`src/rtl/cdb_arbiter_pkg.sv`:
```
// Shared types and constants for the common data bus arbiter.
//   nzcv_t        : condition flags carried with a result
//   cdb_packet_t  : one result as it sits in a holding slot and as it is broadcast
//   slot_state_t  : occupancy state of a per-FU holding slot
package cdb_arbiter_pkg;

  localparam int CDB_NUM_FU   = 3;
  localparam int ROB_IDX_SIZE = 6;
  localparam int GPR_SIZE     = 32;

  typedef logic [3:0] nzcv_t;

  typedef struct packed {
    logic [ROB_IDX_SIZE-1:0] rob_index;
    logic [GPR_SIZE-1:0]     value;
    logic                    set_nzcv;
    nzcv_t                   nzcv;
    logic                    is_mispred;
  } cdb_packet_t;

  typedef enum logic {
    SLOT_EMPTY = 1'b0,
    SLOT_FULL  = 1'b1
  } slot_state_t;

  // Width of an index into n entries; never narrower than one bit.
  function automatic int idx_width(input int n);
    return (n > 1) ? $clog2(n) : 1;
  endfunction

endpackage

```
`src/rtl/cdb_arbiter_if.sv`:
```
// Bundle between the functional units and the CDB arbiter.
//   in_fu_*      : per-FU result handshake, driven by the FUs (master)
//   out_fu_ready : per-FU slot availability, driven by the arbiter (slave)
//   out_cdb_*    : registered broadcast toward the ROB and reservation stations
interface cdb_arbiter_if
  import cdb_arbiter_pkg::*;
#(
  parameter int NUM_FU = CDB_NUM_FU
) ();

  localparam int SRC_W = idx_width(NUM_FU);

  logic [NUM_FU-1:0]              in_fu_done;
  logic [NUM_FU*ROB_IDX_SIZE-1:0] in_fu_dst_rob_index;
  logic [NUM_FU*GPR_SIZE-1:0]     in_fu_value;
  logic [NUM_FU-1:0]              in_fu_set_nzcv;
  logic [NUM_FU*4-1:0]            in_fu_nzcv;
  logic [NUM_FU-1:0]              in_fu_is_mispred;

  logic [NUM_FU-1:0]              out_fu_ready;

  logic                           out_cdb_valid;
  logic [ROB_IDX_SIZE-1:0]        out_cdb_rob_index;
  logic [GPR_SIZE-1:0]            out_cdb_value;
  logic                           out_cdb_set_nzcv;
  nzcv_t                          out_cdb_nzcv;
  logic                           out_cdb_is_mispred;
  logic [SRC_W-1:0]               out_cdb_src;

  modport master (
    output in_fu_done, in_fu_dst_rob_index, in_fu_value,
           in_fu_set_nzcv, in_fu_nzcv, in_fu_is_mispred,
    input  out_fu_ready,
           out_cdb_valid, out_cdb_rob_index, out_cdb_value,
           out_cdb_set_nzcv, out_cdb_nzcv, out_cdb_is_mispred, out_cdb_src
  );

  modport slave (
    input  in_fu_done, in_fu_dst_rob_index, in_fu_value,
           in_fu_set_nzcv, in_fu_nzcv, in_fu_is_mispred,
    output out_fu_ready,
           out_cdb_valid, out_cdb_rob_index, out_cdb_value,
           out_cdb_set_nzcv, out_cdb_nzcv, out_cdb_is_mispred, out_cdb_src
  );

endinterface

```
`src/rtl/cdb_arbiter_rr.sv`:
```
// Combinational round-robin picker: the first set request at or above ptr,
// wrapping modulo N. The pointer register lives in the caller.
//   req         : request vector
//   ptr         : index with highest priority this cycle
//   grant_valid : some request is set
//   grant_idx   : index of the winning request
module rr_arbiter #(
  parameter  int N  = 3,
  localparam int IW = (N > 1) ? $clog2(N) : 1
) (
  input  logic [N-1:0]  req,
  input  logic [IW-1:0] ptr,
  output logic          grant_valid,
  output logic [IW-1:0] grant_idx
);

  logic [IW-1:0] cand;

  // Walk the offsets from farthest to nearest so the nearest requester,
  // being assigned last, wins without needing an early exit.
  always_comb begin
    grant_valid = 1'b0;
    grant_idx   = '0;
    cand        = '0;
    for (int k = N - 1; k >= 0; k--) begin
      cand = IW'((int'(ptr) + k) % N);
      if (req[cand]) begin
        grant_valid = 1'b1;
        grant_idx   = cand;
      end
    end
  end

endmodule

```
`src/rtl/cdb_arbiter.sv`:
```
// Shares the common data bus among NUM_FU functional units. Each FU drops a
// finished result into a private one-entry slot; a round-robin scheduler
// picks one full slot per cycle and registers it onto the CDB broadcast.
//   in_clk   : core clock
//   in_rst   : synchronous reset, active high
//   in_flush : mispredict flush, empties every slot and drops same-cycle results
//   bus      : FU result inputs, per-FU ready, CDB broadcast outputs
//
// Slot FSM (one per FU)
//   state      | meaning
//   SLOT_EMPTY | no result held; FU may deliver
//   SLOT_FULL  | result waiting for a grant; FU may deliver only in the grant cycle
module cdb_arbiter
  import cdb_arbiter_pkg::*;
#(
  parameter int NUM_FU = CDB_NUM_FU
) (
  input logic          in_clk,
  input logic          in_rst,
  input logic          in_flush,
  cdb_arbiter_if.slave bus
);

  localparam int SRC_W = idx_width(NUM_FU);

  slot_state_t      slot_state [NUM_FU];
  slot_state_t      slot_next  [NUM_FU];
  cdb_packet_t      slot_pkt   [NUM_FU];
  cdb_packet_t      fu_pkt     [NUM_FU];

  logic [NUM_FU-1:0] full;
  logic [NUM_FU-1:0] gnt_vec;
  logic [NUM_FU-1:0] ready;
  logic [NUM_FU-1:0] load;
  logic              grant_valid;
  logic [SRC_W-1:0]  grant_idx;
  logic [SRC_W-1:0]  ptr;

  cdb_packet_t       cdb_q;
  logic              cdb_valid_q;
  logic [SRC_W-1:0]  cdb_src_q;

  always_comb begin
    for (int i = 0; i < NUM_FU; i++) begin
      fu_pkt[i]            = '0;
      fu_pkt[i].rob_index  = bus.in_fu_dst_rob_index[i*ROB_IDX_SIZE +: ROB_IDX_SIZE];
      fu_pkt[i].value      = bus.in_fu_value[i*GPR_SIZE +: GPR_SIZE];
      fu_pkt[i].set_nzcv   = bus.in_fu_set_nzcv[i];
      fu_pkt[i].nzcv       = bus.in_fu_nzcv[i*4 +: 4];
      fu_pkt[i].is_mispred = bus.in_fu_is_mispred[i];
      full[i]              = (slot_state[i] == SLOT_FULL);
    end
  end

  rr_arbiter #(.N(NUM_FU)) u_rr (
    .req         (full),
    .ptr         (ptr),
    .grant_valid (grant_valid),
    .grant_idx   (grant_idx)
  );

  // A slot being granted this cycle frees up at the edge, so it can take a
  // new result at the same edge; that is what lets one FU stream uncontended.
  always_comb begin
    gnt_vec = '0;
    if (grant_valid) gnt_vec[grant_idx] = 1'b1;
    ready = (in_rst || in_flush) ? '0 : (~full | gnt_vec);
    load  = bus.in_fu_done & ready;
    for (int i = 0; i < NUM_FU; i++) begin
      slot_next[i] = slot_state[i];
      if (in_flush)        slot_next[i] = SLOT_EMPTY;
      else if (load[i])    slot_next[i] = SLOT_FULL;
      else if (gnt_vec[i]) slot_next[i] = SLOT_EMPTY;
    end
  end

  always_ff @(posedge in_clk) begin
    if (in_rst) begin
      for (int i = 0; i < NUM_FU; i++) slot_state[i] <= SLOT_EMPTY;
      ptr         <= '0;
      cdb_valid_q <= 1'b0;
      cdb_q       <= '0;
      cdb_src_q   <= '0;
    end else begin
      for (int i = 0; i < NUM_FU; i++) slot_state[i] <= slot_next[i];
      if (in_flush) begin
        // Pointer is deliberately held across a flush.
        cdb_valid_q <= 1'b0;
      end else if (grant_valid) begin
        cdb_valid_q <= 1'b1;
        cdb_q       <= slot_pkt[grant_idx];
        cdb_src_q   <= grant_idx;
        ptr         <= (grant_idx == SRC_W'(NUM_FU - 1)) ? '0 : grant_idx + SRC_W'(1);
      end else begin
        cdb_valid_q <= 1'b0;
      end
    end
  end

  // Payload needs no reset: it is only observed while its slot is FULL.
  always_ff @(posedge in_clk) begin
    for (int i = 0; i < NUM_FU; i++) begin
      if (load[i]) slot_pkt[i] <= fu_pkt[i];
    end
  end

  assign bus.out_fu_ready       = ready;
  assign bus.out_cdb_valid      = cdb_valid_q;
  assign bus.out_cdb_rob_index  = cdb_q.rob_index;
  assign bus.out_cdb_value      = cdb_q.value;
  assign bus.out_cdb_set_nzcv   = cdb_q.set_nzcv;
  assign bus.out_cdb_nzcv       = cdb_q.nzcv;
  assign bus.out_cdb_is_mispred = cdb_q.is_mispred;
  assign bus.out_cdb_src        = cdb_src_q;

  // An FU must not deliver into a slot that is still waiting for its grant.
  // Reset and flush drop inputs by definition, so they are exempt.
  a_done_needs_ready: assert property (
    @(posedge in_clk) disable iff (in_rst || in_flush)
      (bus.in_fu_done & ~ready) == '0
  );

endmodule
```
`src/flat_wrapper.sv`:
```
// flat-port wrapper written by rule: the top's interface ports become plain ports
module cdb_arbiter_flat import cdb_arbiter_pkg::*;
#(
  parameter int NUM_FU = CDB_NUM_FU
)
  (in_clk, in_rst, in_flush, bus_in_fu_done, bus_in_fu_dst_rob_index, bus_in_fu_value, bus_in_fu_set_nzcv, bus_in_fu_nzcv, bus_in_fu_is_mispred, bus_out_fu_ready, bus_out_cdb_valid, bus_out_cdb_rob_index, bus_out_cdb_value, bus_out_cdb_set_nzcv, bus_out_cdb_nzcv, bus_out_cdb_is_mispred, bus_out_cdb_src);
  cdb_arbiter_if #(.NUM_FU(NUM_FU)) bus_i ();
  input logic in_clk;
  input logic in_rst;
  input logic in_flush;
  input wire logic [$bits(bus_i.in_fu_done)-1:0] bus_in_fu_done;
  input wire logic [$bits(bus_i.in_fu_dst_rob_index)-1:0] bus_in_fu_dst_rob_index;
  input wire logic [$bits(bus_i.in_fu_value)-1:0] bus_in_fu_value;
  input wire logic [$bits(bus_i.in_fu_set_nzcv)-1:0] bus_in_fu_set_nzcv;
  input wire logic [$bits(bus_i.in_fu_nzcv)-1:0] bus_in_fu_nzcv;
  input wire logic [$bits(bus_i.in_fu_is_mispred)-1:0] bus_in_fu_is_mispred;
  output wire logic [$bits(bus_i.out_fu_ready)-1:0] bus_out_fu_ready;
  output wire logic [$bits(bus_i.out_cdb_valid)-1:0] bus_out_cdb_valid;
  output wire logic [$bits(bus_i.out_cdb_rob_index)-1:0] bus_out_cdb_rob_index;
  output wire logic [$bits(bus_i.out_cdb_value)-1:0] bus_out_cdb_value;
  output wire logic [$bits(bus_i.out_cdb_set_nzcv)-1:0] bus_out_cdb_set_nzcv;
  output wire logic [$bits(bus_i.out_cdb_nzcv)-1:0] bus_out_cdb_nzcv;
  output wire logic [$bits(bus_i.out_cdb_is_mispred)-1:0] bus_out_cdb_is_mispred;
  output wire logic [$bits(bus_i.out_cdb_src)-1:0] bus_out_cdb_src;
  assign bus_i.in_fu_done = bus_in_fu_done;
  assign bus_i.in_fu_dst_rob_index = bus_in_fu_dst_rob_index;
  assign bus_i.in_fu_value = bus_in_fu_value;
  assign bus_i.in_fu_set_nzcv = bus_in_fu_set_nzcv;
  assign bus_i.in_fu_nzcv = bus_in_fu_nzcv;
  assign bus_i.in_fu_is_mispred = bus_in_fu_is_mispred;
  assign bus_out_fu_ready = bus_i.out_fu_ready;
  assign bus_out_cdb_valid = bus_i.out_cdb_valid;
  assign bus_out_cdb_rob_index = bus_i.out_cdb_rob_index;
  assign bus_out_cdb_value = bus_i.out_cdb_value;
  assign bus_out_cdb_set_nzcv = bus_i.out_cdb_set_nzcv;
  assign bus_out_cdb_nzcv = bus_i.out_cdb_nzcv;
  assign bus_out_cdb_is_mispred = bus_i.out_cdb_is_mispred;
  assign bus_out_cdb_src = bus_i.out_cdb_src;
  cdb_arbiter #(.NUM_FU(NUM_FU)) u_core (.in_clk(in_clk), .in_rst(in_rst), .in_flush(in_flush), .bus(bus_i));
endmodule
```
`config.mk`:
```
export PLATFORM = asap7
export DESIGN_NAME = cdb_arbiter_flat
export DESIGN_NICKNAME = d
export VERILOG_FILES = /design/src/rtl/cdb_arbiter_pkg.sv /design/src/rtl/cdb_arbiter_if.sv /design/src/rtl/cdb_arbiter_rr.sv /design/src/rtl/cdb_arbiter.sv /design/src/flat_wrapper.sv
export SDC_FILE = /design/constraint.sdc
export NUM_CORES = 1
export LEC_CHECK = 0
export BUFFER_PORTS_ARGS = -buffer_cell BUFx4_ASAP7_75t_R
export CORE_ASPECT_RATIO = 1.25
export CORE_MARGIN = 2
export CORE_UTILIZATION = 40
export CORNER = BC
export CTS_CLUSTER_DIAMETER = 20
export DETAILED_ROUTE_END_ITERATION = 7
export SYNTH_ARGS = -nofsm -noshare
export SYNTH_HDL_FRONTEND = slang
export SYNTH_SLANG_ARGS = --single-unit
```
`constraint.sdc`:
```
# times in ps, capacitances in fF
create_clock -name in_clk -period 520 [get_ports in_clk]
set_clock_uncertainty 20 [all_clocks]
set_input_delay 78 -clock in_clk [delete_from_list [all_inputs] [get_ports in_clk]]
set_output_delay 78 -clock in_clk [all_outputs]
set_load 3 [all_outputs]
```
# Word level (Yosys, flattened, before mapping)
# Memory sizes are Yosys's and may differ from the RTL's. A register that Yosys moved wholly into a read port is not among the register bits.
# Index checks and enable logic that the tools add are counted.
word_totals:
  regBits: 5
  latchBits: 0
  mem_bits_rw: 135
  mem_bits_ro: 0
  inputBits: 138
  out_inout_bits: 50
  wordCells: 67
  n_memories: 2
op_classes:
  add_sub_neg: 3
  n_mul: 0
  div_mod_pow: 3
  magnitude_cmp: 5
  n_eq_ne: 1
  shifts: 0
  mux: 39
  n_bitwise: 7
  n_reduce_logical: 4
mem_list:
  columns: ["name", "words", "word_bits", "read_ports", "rd_clocked_by_memory_dff", "write_ports", "line_no", "text"]
  rows:
  - ["u_core.slot_pkt", 3, 44, 1, 1, 3, "cdb_arbiter.sv:28", "cdb_packet_t slot_pkt [NUM_FU];"]
  - ["u_core.slot_state", 3, 1, 3, 0, 3, "cdb_arbiter.sv:26", "slot_state_t slot_state [NUM_FU];"]
ops:
  columns: ["operator", "count"]
  rows:
  - ["modulo 32 x 3 -> 32 bit (second input constant)", 2]
  - ["modulo 3 x 3 -> 32 bit (second input constant)", 1]
  - ["2-to-1 mux 1 bit", 29]
  - ["less-than comparator 2 x 3 -> 1 bit (second input constant)", 4]
  - ["2-to-1 mux 2 bit", 4]
  - ["binary-select mux 1 bit (select 2 bit)", 3]
  - ["2-to-1 mux 3 bit", 2]
  - ["adder 2 x 1 -> 3 bit (second input constant)", 1]
  - ["adder 2 x 2 -> 3 bit (second input constant)", 1]
  - ["bitwise AND 3 bit", 1]
  - ["inverter 3 bit", 1]
  - ["OR 1 bit", 3]
  - ["OR 3 bit", 1]
  - ["adder 2 x 1 -> 2 bit (second input constant)", 1]
  - ["demux 1 bit (select 2 bit)", 1]
  - ["equality test 2 bit (second input constant)", 1]
  - [">= comparator 2 x 1 -> 1 bit (second input constant)", 1]
  - ["AND reduction 2 bit", 1]
  - ["OR reduction 2 bit", 1]
  - ["logical AND 1 bit", 1]
  - ["logical OR 1 bit", 1]
  - ["inverter 1 bit", 1]

# Logic depth before layout (Yosys ltp)
# Gate-level depths: netlist of the first run.
depth:
  word_depth: 18
  ltp_mapped: 8
  depth_no_buf: 5

# By module
# A second synthesis of the first run with hierarchy kept.
unflattened:
  hier_cells: 888
  area_unflattened_um2: 122.341
modules_own_cells:
  columns: ["mod", "instances", "cells_per_inst", "area_each_um2", "seq_area_each_um2"]
  rows:
  - ["cdb_arbiter", 1, 879, 121.481, 53.654]
  - ["rr_arbiter", 1, 9, 0.860, 0.000]

# Worst setup path after synthesis of the first run
# OpenSTA, ideal clock, no wires.
synth_path:
  kind: "reg2out"
  startpoint: "register u_core.ptr[1]"
  endpoint: "output port bus_out_fu_ready[1]"
  arrival_ps: 159.4
  required_ps: 422.0
  setup_slack_ps: 262.6
  path_stages_with_launch: 6
  path_buffers: 2
  cell_sequence: "DFFHQNx1 > INVx2 > AOI221x1 > BUFx2 > BUFx2 > OA21x2"
synth_between:
  elab_chain_len: 14
  elab_cells_between_ends: 25
  cone_classes: "2 x add/sub; 3 x div; 2 x order compare; 16 x mux; 1 x bitwise; 1 x reduce/logical"
synth_lines:
  columns: ["element", "line_no", "text"]
  rows:
  - ["from (decl)", "cdb_arbiter.sv:37", "logic [SRC_W-1:0] ptr;"]
  - ["from (signal assigned)", "cdb_arbiter.sv:93", "ptr <= (grant_idx == SRC_W'(NUM_FU - 1)) ? '0 : grant_idx + SRC_W'(1);"]
  - ["adder 2 x 2 -> 3 bit", "cdb_arbiter_rr.sv:26", "cand = IW'((int'(ptr) + k) % N);"]
  - ["modulo 32 x 3 -> 32 bit", "cdb_arbiter_rr.sv:26", null]
  - ["binary-select mux 1 bit (select 2 bit)", "cdb_arbiter_rr.sv:27", "if (req[cand]) begin"]
  - ["2-to-1 mux 1 bit (implied by the code)", "cdb_arbiter_rr.sv:27", null]
  - ["2-to-1 mux 2 bit (3 in series)", "cdb_arbiter_rr.sv:27", null]
  - ["less-than comparator 2 x 3 -> 1 bit (implied by the code) or >= comparator 2 x 1 -> 1 bit (tied branches)", "cdb_arbiter.sv:66", "if (grant_valid) gnt_vec[grant_idx] = 1'b1;"]
  - ["logical AND 1 bit (implied by the code)", "cdb_arbiter.sv:66", null]
  - ["2-to-1 mux 1 bit (implied by the code)", "cdb_arbiter.sv:66", null]
  - ["demux 1 bit (select 2 bit)", "cdb_arbiter.sv:66", null]
  - ["2-to-1 mux 3 bit *", "cdb_arbiter.sv:66", null]
  - ["OR 3 bit *", "cdb_arbiter.sv:67", "ready = (in_rst || in_flush) ? '0 : (~full | gnt_vec);"]
  - ["2-to-1 mux 3 bit *", "cdb_arbiter.sv:67", null]
  - ["to (decl)", "flat_wrapper.sv:17", "output wire logic [$bits(bus_i.out_fu_ready)-1:0] bus_out_fu_ready;"]
# Every way passes the cells marked *; elsewhere a longest branch is shown, timed or not. The select of a mux whose other input is x is not followed.

==> results of run 1 <==
==> sequential cells by signal, summed over array words and instances (netlist names) <==
signal                         count
u_core.bus.out_cdb_rob_index       6
u_core.slot_pkt                  132
u_core.bus.out_cdb_value          32
u_core.bus.out_cdb_set_nzcv        1
u_core.slot_state                  3
u_core.bus.out_cdb_is_mispred      1
u_core.bus.out_cdb_src             1
u_core.bus.out_cdb_nzcv            4
u_core.bus.out_cdb_valid           1
u_core.ptr                         2
==> final cells by class <==
cell class | count | area (sq um) | share of cell area (%)
clock buffer | 27 | 5.76 | 4.27
clock inverter | 3 | 0.219 | 0.162
inverter | 79 | 3.47 | 2.57
multi-input combinational | 457 | 48.2 | 35.8
sequential | 183 | 53.4 | 39.6
tap | 136 | 3.97 | 2.94
timing repair buffer | 192 | 19.8 | 14.7
==> path summary, 6_finish.rpt <==
path,end,cells past startpoint
max,u_core.bus.out_cdb_value[30],5
min,u_core.bus.out_cdb_src[1],2
max reg2reg,u_core.bus.out_cdb_value[30],5
min reg2reg,u_core.slot_pkt[1][37],2
==> Yosys cell counts (2+ instances only) <==
cell type,number
AO22x1,44
OAI22x1,20
DFFHQNx1,183
NOR2x1,91
AO21x1,48
AND2x2,6
AOI21x1,3
OAI21x1,26
BUFx2,34
BUFx6f,11
AND3x1,3
OR4x1,2
NAND2x1,85
AO32x1,21
OA21x2,47
OR3x1,3
AO222x2,24
BUFx3,13
OR2x2,25
INVx1,78
==> power groups by stage <==
stage                     combinational (W)  sequential (W)  clock, W
final                              0.000278        0.000731  0.000510
after global placement             0.000277        0.000748         0
after floorplan                    0.000210        0.000741         0
after global routing               0.000293        0.000736  0.000529
after CTS                          0.000281        0.000732  0.000515
after detailed placement           0.000279        0.000747         0
==> per-layer routing <==
metal  vias to the layer above  GRT usage [%]
M7                           -              0
M6                           0              0
M5                           4           3.34
M4                         114           3.83
M3                         351           14.0
M2                        3854           16.0
M1                        2943              -
==> cells by family after synthesis <==
family	count (synthesis)	synth area share, %
buffers and inverters	138	8.10
AND/OR/NAND/NOR	220	17.9
flip-flops	183	48.3
AO/OA/AOI/OAI	237	25.7
==> per-stage QoR <==
step	instance area [sq um]	utilization, %
floorplan	111	-
global placement	129	47.3
detailed placement	129	47.4
CTS	135	49.6
global route	135	49.6
finish	135	49.6
==> worst max-delay path, stage by stage (launching register included) <==
cell and delay, ps:
DFFHQNx1 51, AND2x2 25, AO21x1 22, OAI21x1 77, NOR2x1 102, AO222x2 53
==> flow_summary.yaml, run 1 <==
status:
  outcome: "finished clean"
yosys:
  syn-cell-area_sq_um: 111
  syn_area_per_cell_sq_um: 0.142
  synth_top_cells_by_area: "DFFHQNx1, NOR2x1, NAND2x1"
  synthDistinctLibCells: 31
  netlist_instances: 778
  seq_area_frac_synth_pct: 48.3
  yosysWarnings: 3
  ys.flop_type: "DFFHQNx1"
  synth_area_leader_cell: "DFFHQNx1"
  synth-seq-cells: 183
  ys_async_sr_fraction_pct: 0
  synth_top_area_share_pct: 48.3
  synth_nets: 916
pwr:
  p_sw_share_pct: 24.7
  totalPowerFinal_w: 0.00152
  clock_power_share_pct: 33.6
  ir_drop_uv: 3480
  pwr-share-seq_pct: 48.1
  combPwrFrac_pct: 18.3
  power_density_nw_per_um2: 11300
  p_sw_w: 0.000375
  leakagePower_nw: 81.5
  power.internal_w: 0.00114
placed_design:
  dp.cells: 1047
  routabilityCongestion: 0.563
  hpwl_microns: 1840
  port_buffers: 187
  pre_cts_ws_ps: 148
clocking:
  postCtsHoldBufs: 0
  cts_tree: "done"
  cts_max_path_buffers: 2
  cts_sinks: 183
  cts-htree-levels: 4
  cts_setup_buffers: 0
  root_buffer: "BUFx4"
  cts_buffers: 17
  cts_resized: 0
  clkLatencyLatePin_ps: 64
  clk_pin_slew_ps: 14
critical_path:
  crit_arrival_ps: 404
  worst_setup_path_start_kind: "flop"
  crit_start: "u_core.slot_state[0][1]"
  endpoint_kind: "flop"
  crit_fanout: 24
  crit_required_ps: 560
  timing.rr.start: "u_core.slot_state[0][1]"
  criticalPathCategory: "flop to flop"
  rrSetupSlack_ps: 156
sta:
  setup_viol: 0
  setup_ws_ps: 156
  hold_ws_ps: 10.5
  timing.fmax_ghz: 2.75
  hold_violations: 0
  finalSetupTns_ps: 0
  tightestPinTransition_ps: 221
  fin_crit_ps: 364
  rsz0062_at_grt: "no"
  post-route-period-util_pct: 70.0
  drv_slew: 0
  relSlewSlack_pct: 31.1
die:
  die_x_microns: 18.9
  die_area_sq_um: 426
  coreArea_sq_um: 272
  ios: 188
  rows: 68
  initial_core_util_pct: 40.7
  dieHeight_microns: 22.6
detailed_routing:
  route.m4.wl_microns: 242
  wirelength_microns: 2650
  ant_nets: 0
  wl_m2_microns: 1080
  wl_m3_microns: 1150
  drc: 0
  drt_pass1_iterations: 4
  vias: 7266
  wl_per_cell_microns: 2.46
  drt_iter0_drc: 105
  via_per_inst: 6.75
global_route:
  track_usage_pct: 7.56
  grt-ovfl-total: 0
  grt_pass1_vias: 7038
  grt_pass1_wl_microns: 4000
  grt_max_degree: 54
finish:
  final_cell_mix: "BUFx4, DFFHQNx1, NOR2x1"
  diodes: 0
  fin_nets: 1068
  num-fill-cells: 1415
  syn_to_final_growth_pct: 22.0
  final_cells: 1077
  final_common_cell: "BUFx4"
  drive_above_1_share_pct: 35.4
worst_hold_path:
  min_from: "in_rst"
  hp-class: "primary input to flop"
run:
  drv_cap: 0
Power figures use the tool's default switching activity.
==> inputs of run 2 (changes only) <==
--- a/config.mk
+++ b/config.mk
@@ -12,6 +12,7 @@
 export CORNER = BC
 export CTS_CLUSTER_DIAMETER = 20
 export DETAILED_ROUTE_END_ITERATION = 7
+export PLACE_DENSITY = 0.65
 export SYNTH_ARGS = -nofsm -noshare
 export SYNTH_HDL_FRONTEND = slang
 export SYNTH_SLANG_ARGS = --single-unit
==> constraint.sdc (replaced) <==
# times in ps, capacitances in fF
create_clock -name in_clk -period 333 [get_ports in_clk]
set_clock_uncertainty 20 [all_clocks]
set_input_delay 49.95 -clock in_clk [delete_from_list [all_inputs] [get_ports in_clk]]
set_output_delay 49.95 -clock in_clk [all_outputs]
set_load 3 [all_outputs]
==> flow_summary.yaml, run 2 (same netlist as run 1, synthesis figures left out) <==
die:
  dieHeight_microns: 22.6
  coreArea_sq_um: 272
  die_area_sq_um: 426
  die_x_microns: 18.9
  rows: 68
  ios: 188
  initial_core_util_pct: 40.7
clocking:
  clk_pin_slew_ps: 13
  clkLatencyLatePin_ps: 63
  cts_buffers: 17
  cts_setup_buffers: 0
  cts_max_path_buffers: 2
  cts_sinks: 183
  cts_tree: "done"
  cts-htree-levels: 4
  root_buffer: "BUFx4"
global_route:
  track_usage_pct: 7.75
  grt_pass1_wl_microns: 4230
  grt_max_degree: 55
  grt-ovfl-total: 0
  grt_pass1_vias: 8157
finish:
  syn_to_final_growth_pct: 40.6
  diodes: 0
  fin_area_sq_um: 155
  largest_reg_flops: 132
  num-fill-cells: 1369
  multi_input_area_sq_um: 48.2
  final_cell_mix: "BUFx2, BUFx4, DFFHQNx1"
  fin_nets: 1350
  top_register: "u_core.slot_pkt"
  drive_above_1_share_pct: 50.4
  final_common_cell: "BUFx2"
  regArea_sq_um: 53.4
critical_path:
  criticalPathCategory: "flop to primary output"
  worst_setup_path_start_kind: "flop"
  crit_required_ps: 263
  crit_fanout: 6
  endpoint_kind: "primary output"
  crit_arrival_ps: 230
placed_design:
  port_buffers: 187
  hpwl_microns: 1840
  routabilityCongestion: 0.546
  placed_area_sq_um: 130
  pre_cts_ws_ps: 68.1
sta:
  fin_crit_ps: 300
  tightestPinTransition_ps: 140
  relSlewSlack_pct: 56.2
  drv_slew: 0
  setup_ws_ps: 33.4
  hold_violations: 0
  finalSetupTns_ps: 0
  rsz0062_at_grt: "no"
  setup_viol: 0
  post-route-period-util_pct: 90.0
  timing.fmax_ghz: 3.34
detailed_routing:
  drc: 0
  drt_iter0_drc: 155
  drt_pass1_iterations: 4
  via_per_inst: 6.27
  route.m4.wl_microns: 241
  wirelength_microns: 2760
  wl_m3_microns: 1330
  ant_nets: 0
  wl_m2_microns: 1030
  wl_per_cell_microns: 2.03
  vias: 8529
run:
  drv_cap: 0
pwr:
  power_density_nw_per_um2: 15700
  leakagePower_nw: 94.2
  ir_drop_uv: 4330
worst_hold_path:
  hp-class: "primary input to flop"
status:
  outcome: "finished clean"
run 2: cell type report:
type / instances / share of cell area, %
Sequential cell: 183 / 34.3
Multi-Input combinational cell: 457 / 31.0
Timing Repair Buffer: 474 / 26.0
Clock buffer: 25 / 3.45
Tap cell: 136 / 2.55
Inverter: 79 / 2.23
Clock inverter: 7 / 0.366
run 2: through the flow:
step                      power (W)  util (%)  cells  hold WS [ps]
final                       0.00243      57.2   1361          6.26
after global routing        0.00250      57.2   1361          3.01
after CTS                   0.00243      55.8   1307         -16.1
after detailed placement    0.00160      47.7   1056          24.6
after global placement      0.00160      47.7   1056          24.9
after floorplan             0.00148         -    778          23.6
run 2: worst paths after layout:
kind | start | endpoint | slack (ps) | depth (start not counted)
setup / recovery | u_core.slot_state[0][0] | bus_out_fu_ready[2] | 33 | 5
hold / removal | in_flush | u_core.slot_state[0][1] | 6 | 3
setup reg to reg | u_core.ptr[0] | u_core.bus.out_cdb_value[25] | 70 | 5
hold reg to reg | u_core.slot_pkt[1][32] | u_core.slot_pkt[1][32] | 25 | 2
run 2: metal layers:
metal	up-vias	GRT usage [%]	share of wire, %
M6	0	0	0
M1	3509	-	-
M5	0	3.12	5.7
M4	126	3.28	8.7
M3	424	15.8	48
M2	4470	15.6	37
M7	-	0	0
run 2: what timing repair did:
| item | CTS | global route |
|---|---|---|
| endpoints found under the hold margin | 136 | 27 |
| resized for setup | 0 | 0 |
| hold buffers | 219 | 54 |
run 2: critical path, stage by stage (launching register included):
cell      delay, ps
DFFHQNx1         51
AND2x2           26
AO21x1           21
OR3x1            28
AND2x2           17
BUFx4            20
run 2: power by group:
group / switching (W) / internal (W) / leakage, nW
registers: 0.000107 / 0.00104 / 28.3
clock network: 0.000320 / 0.000466 / 5.57
logic: 0.000192 / 0.000313 / 60.3
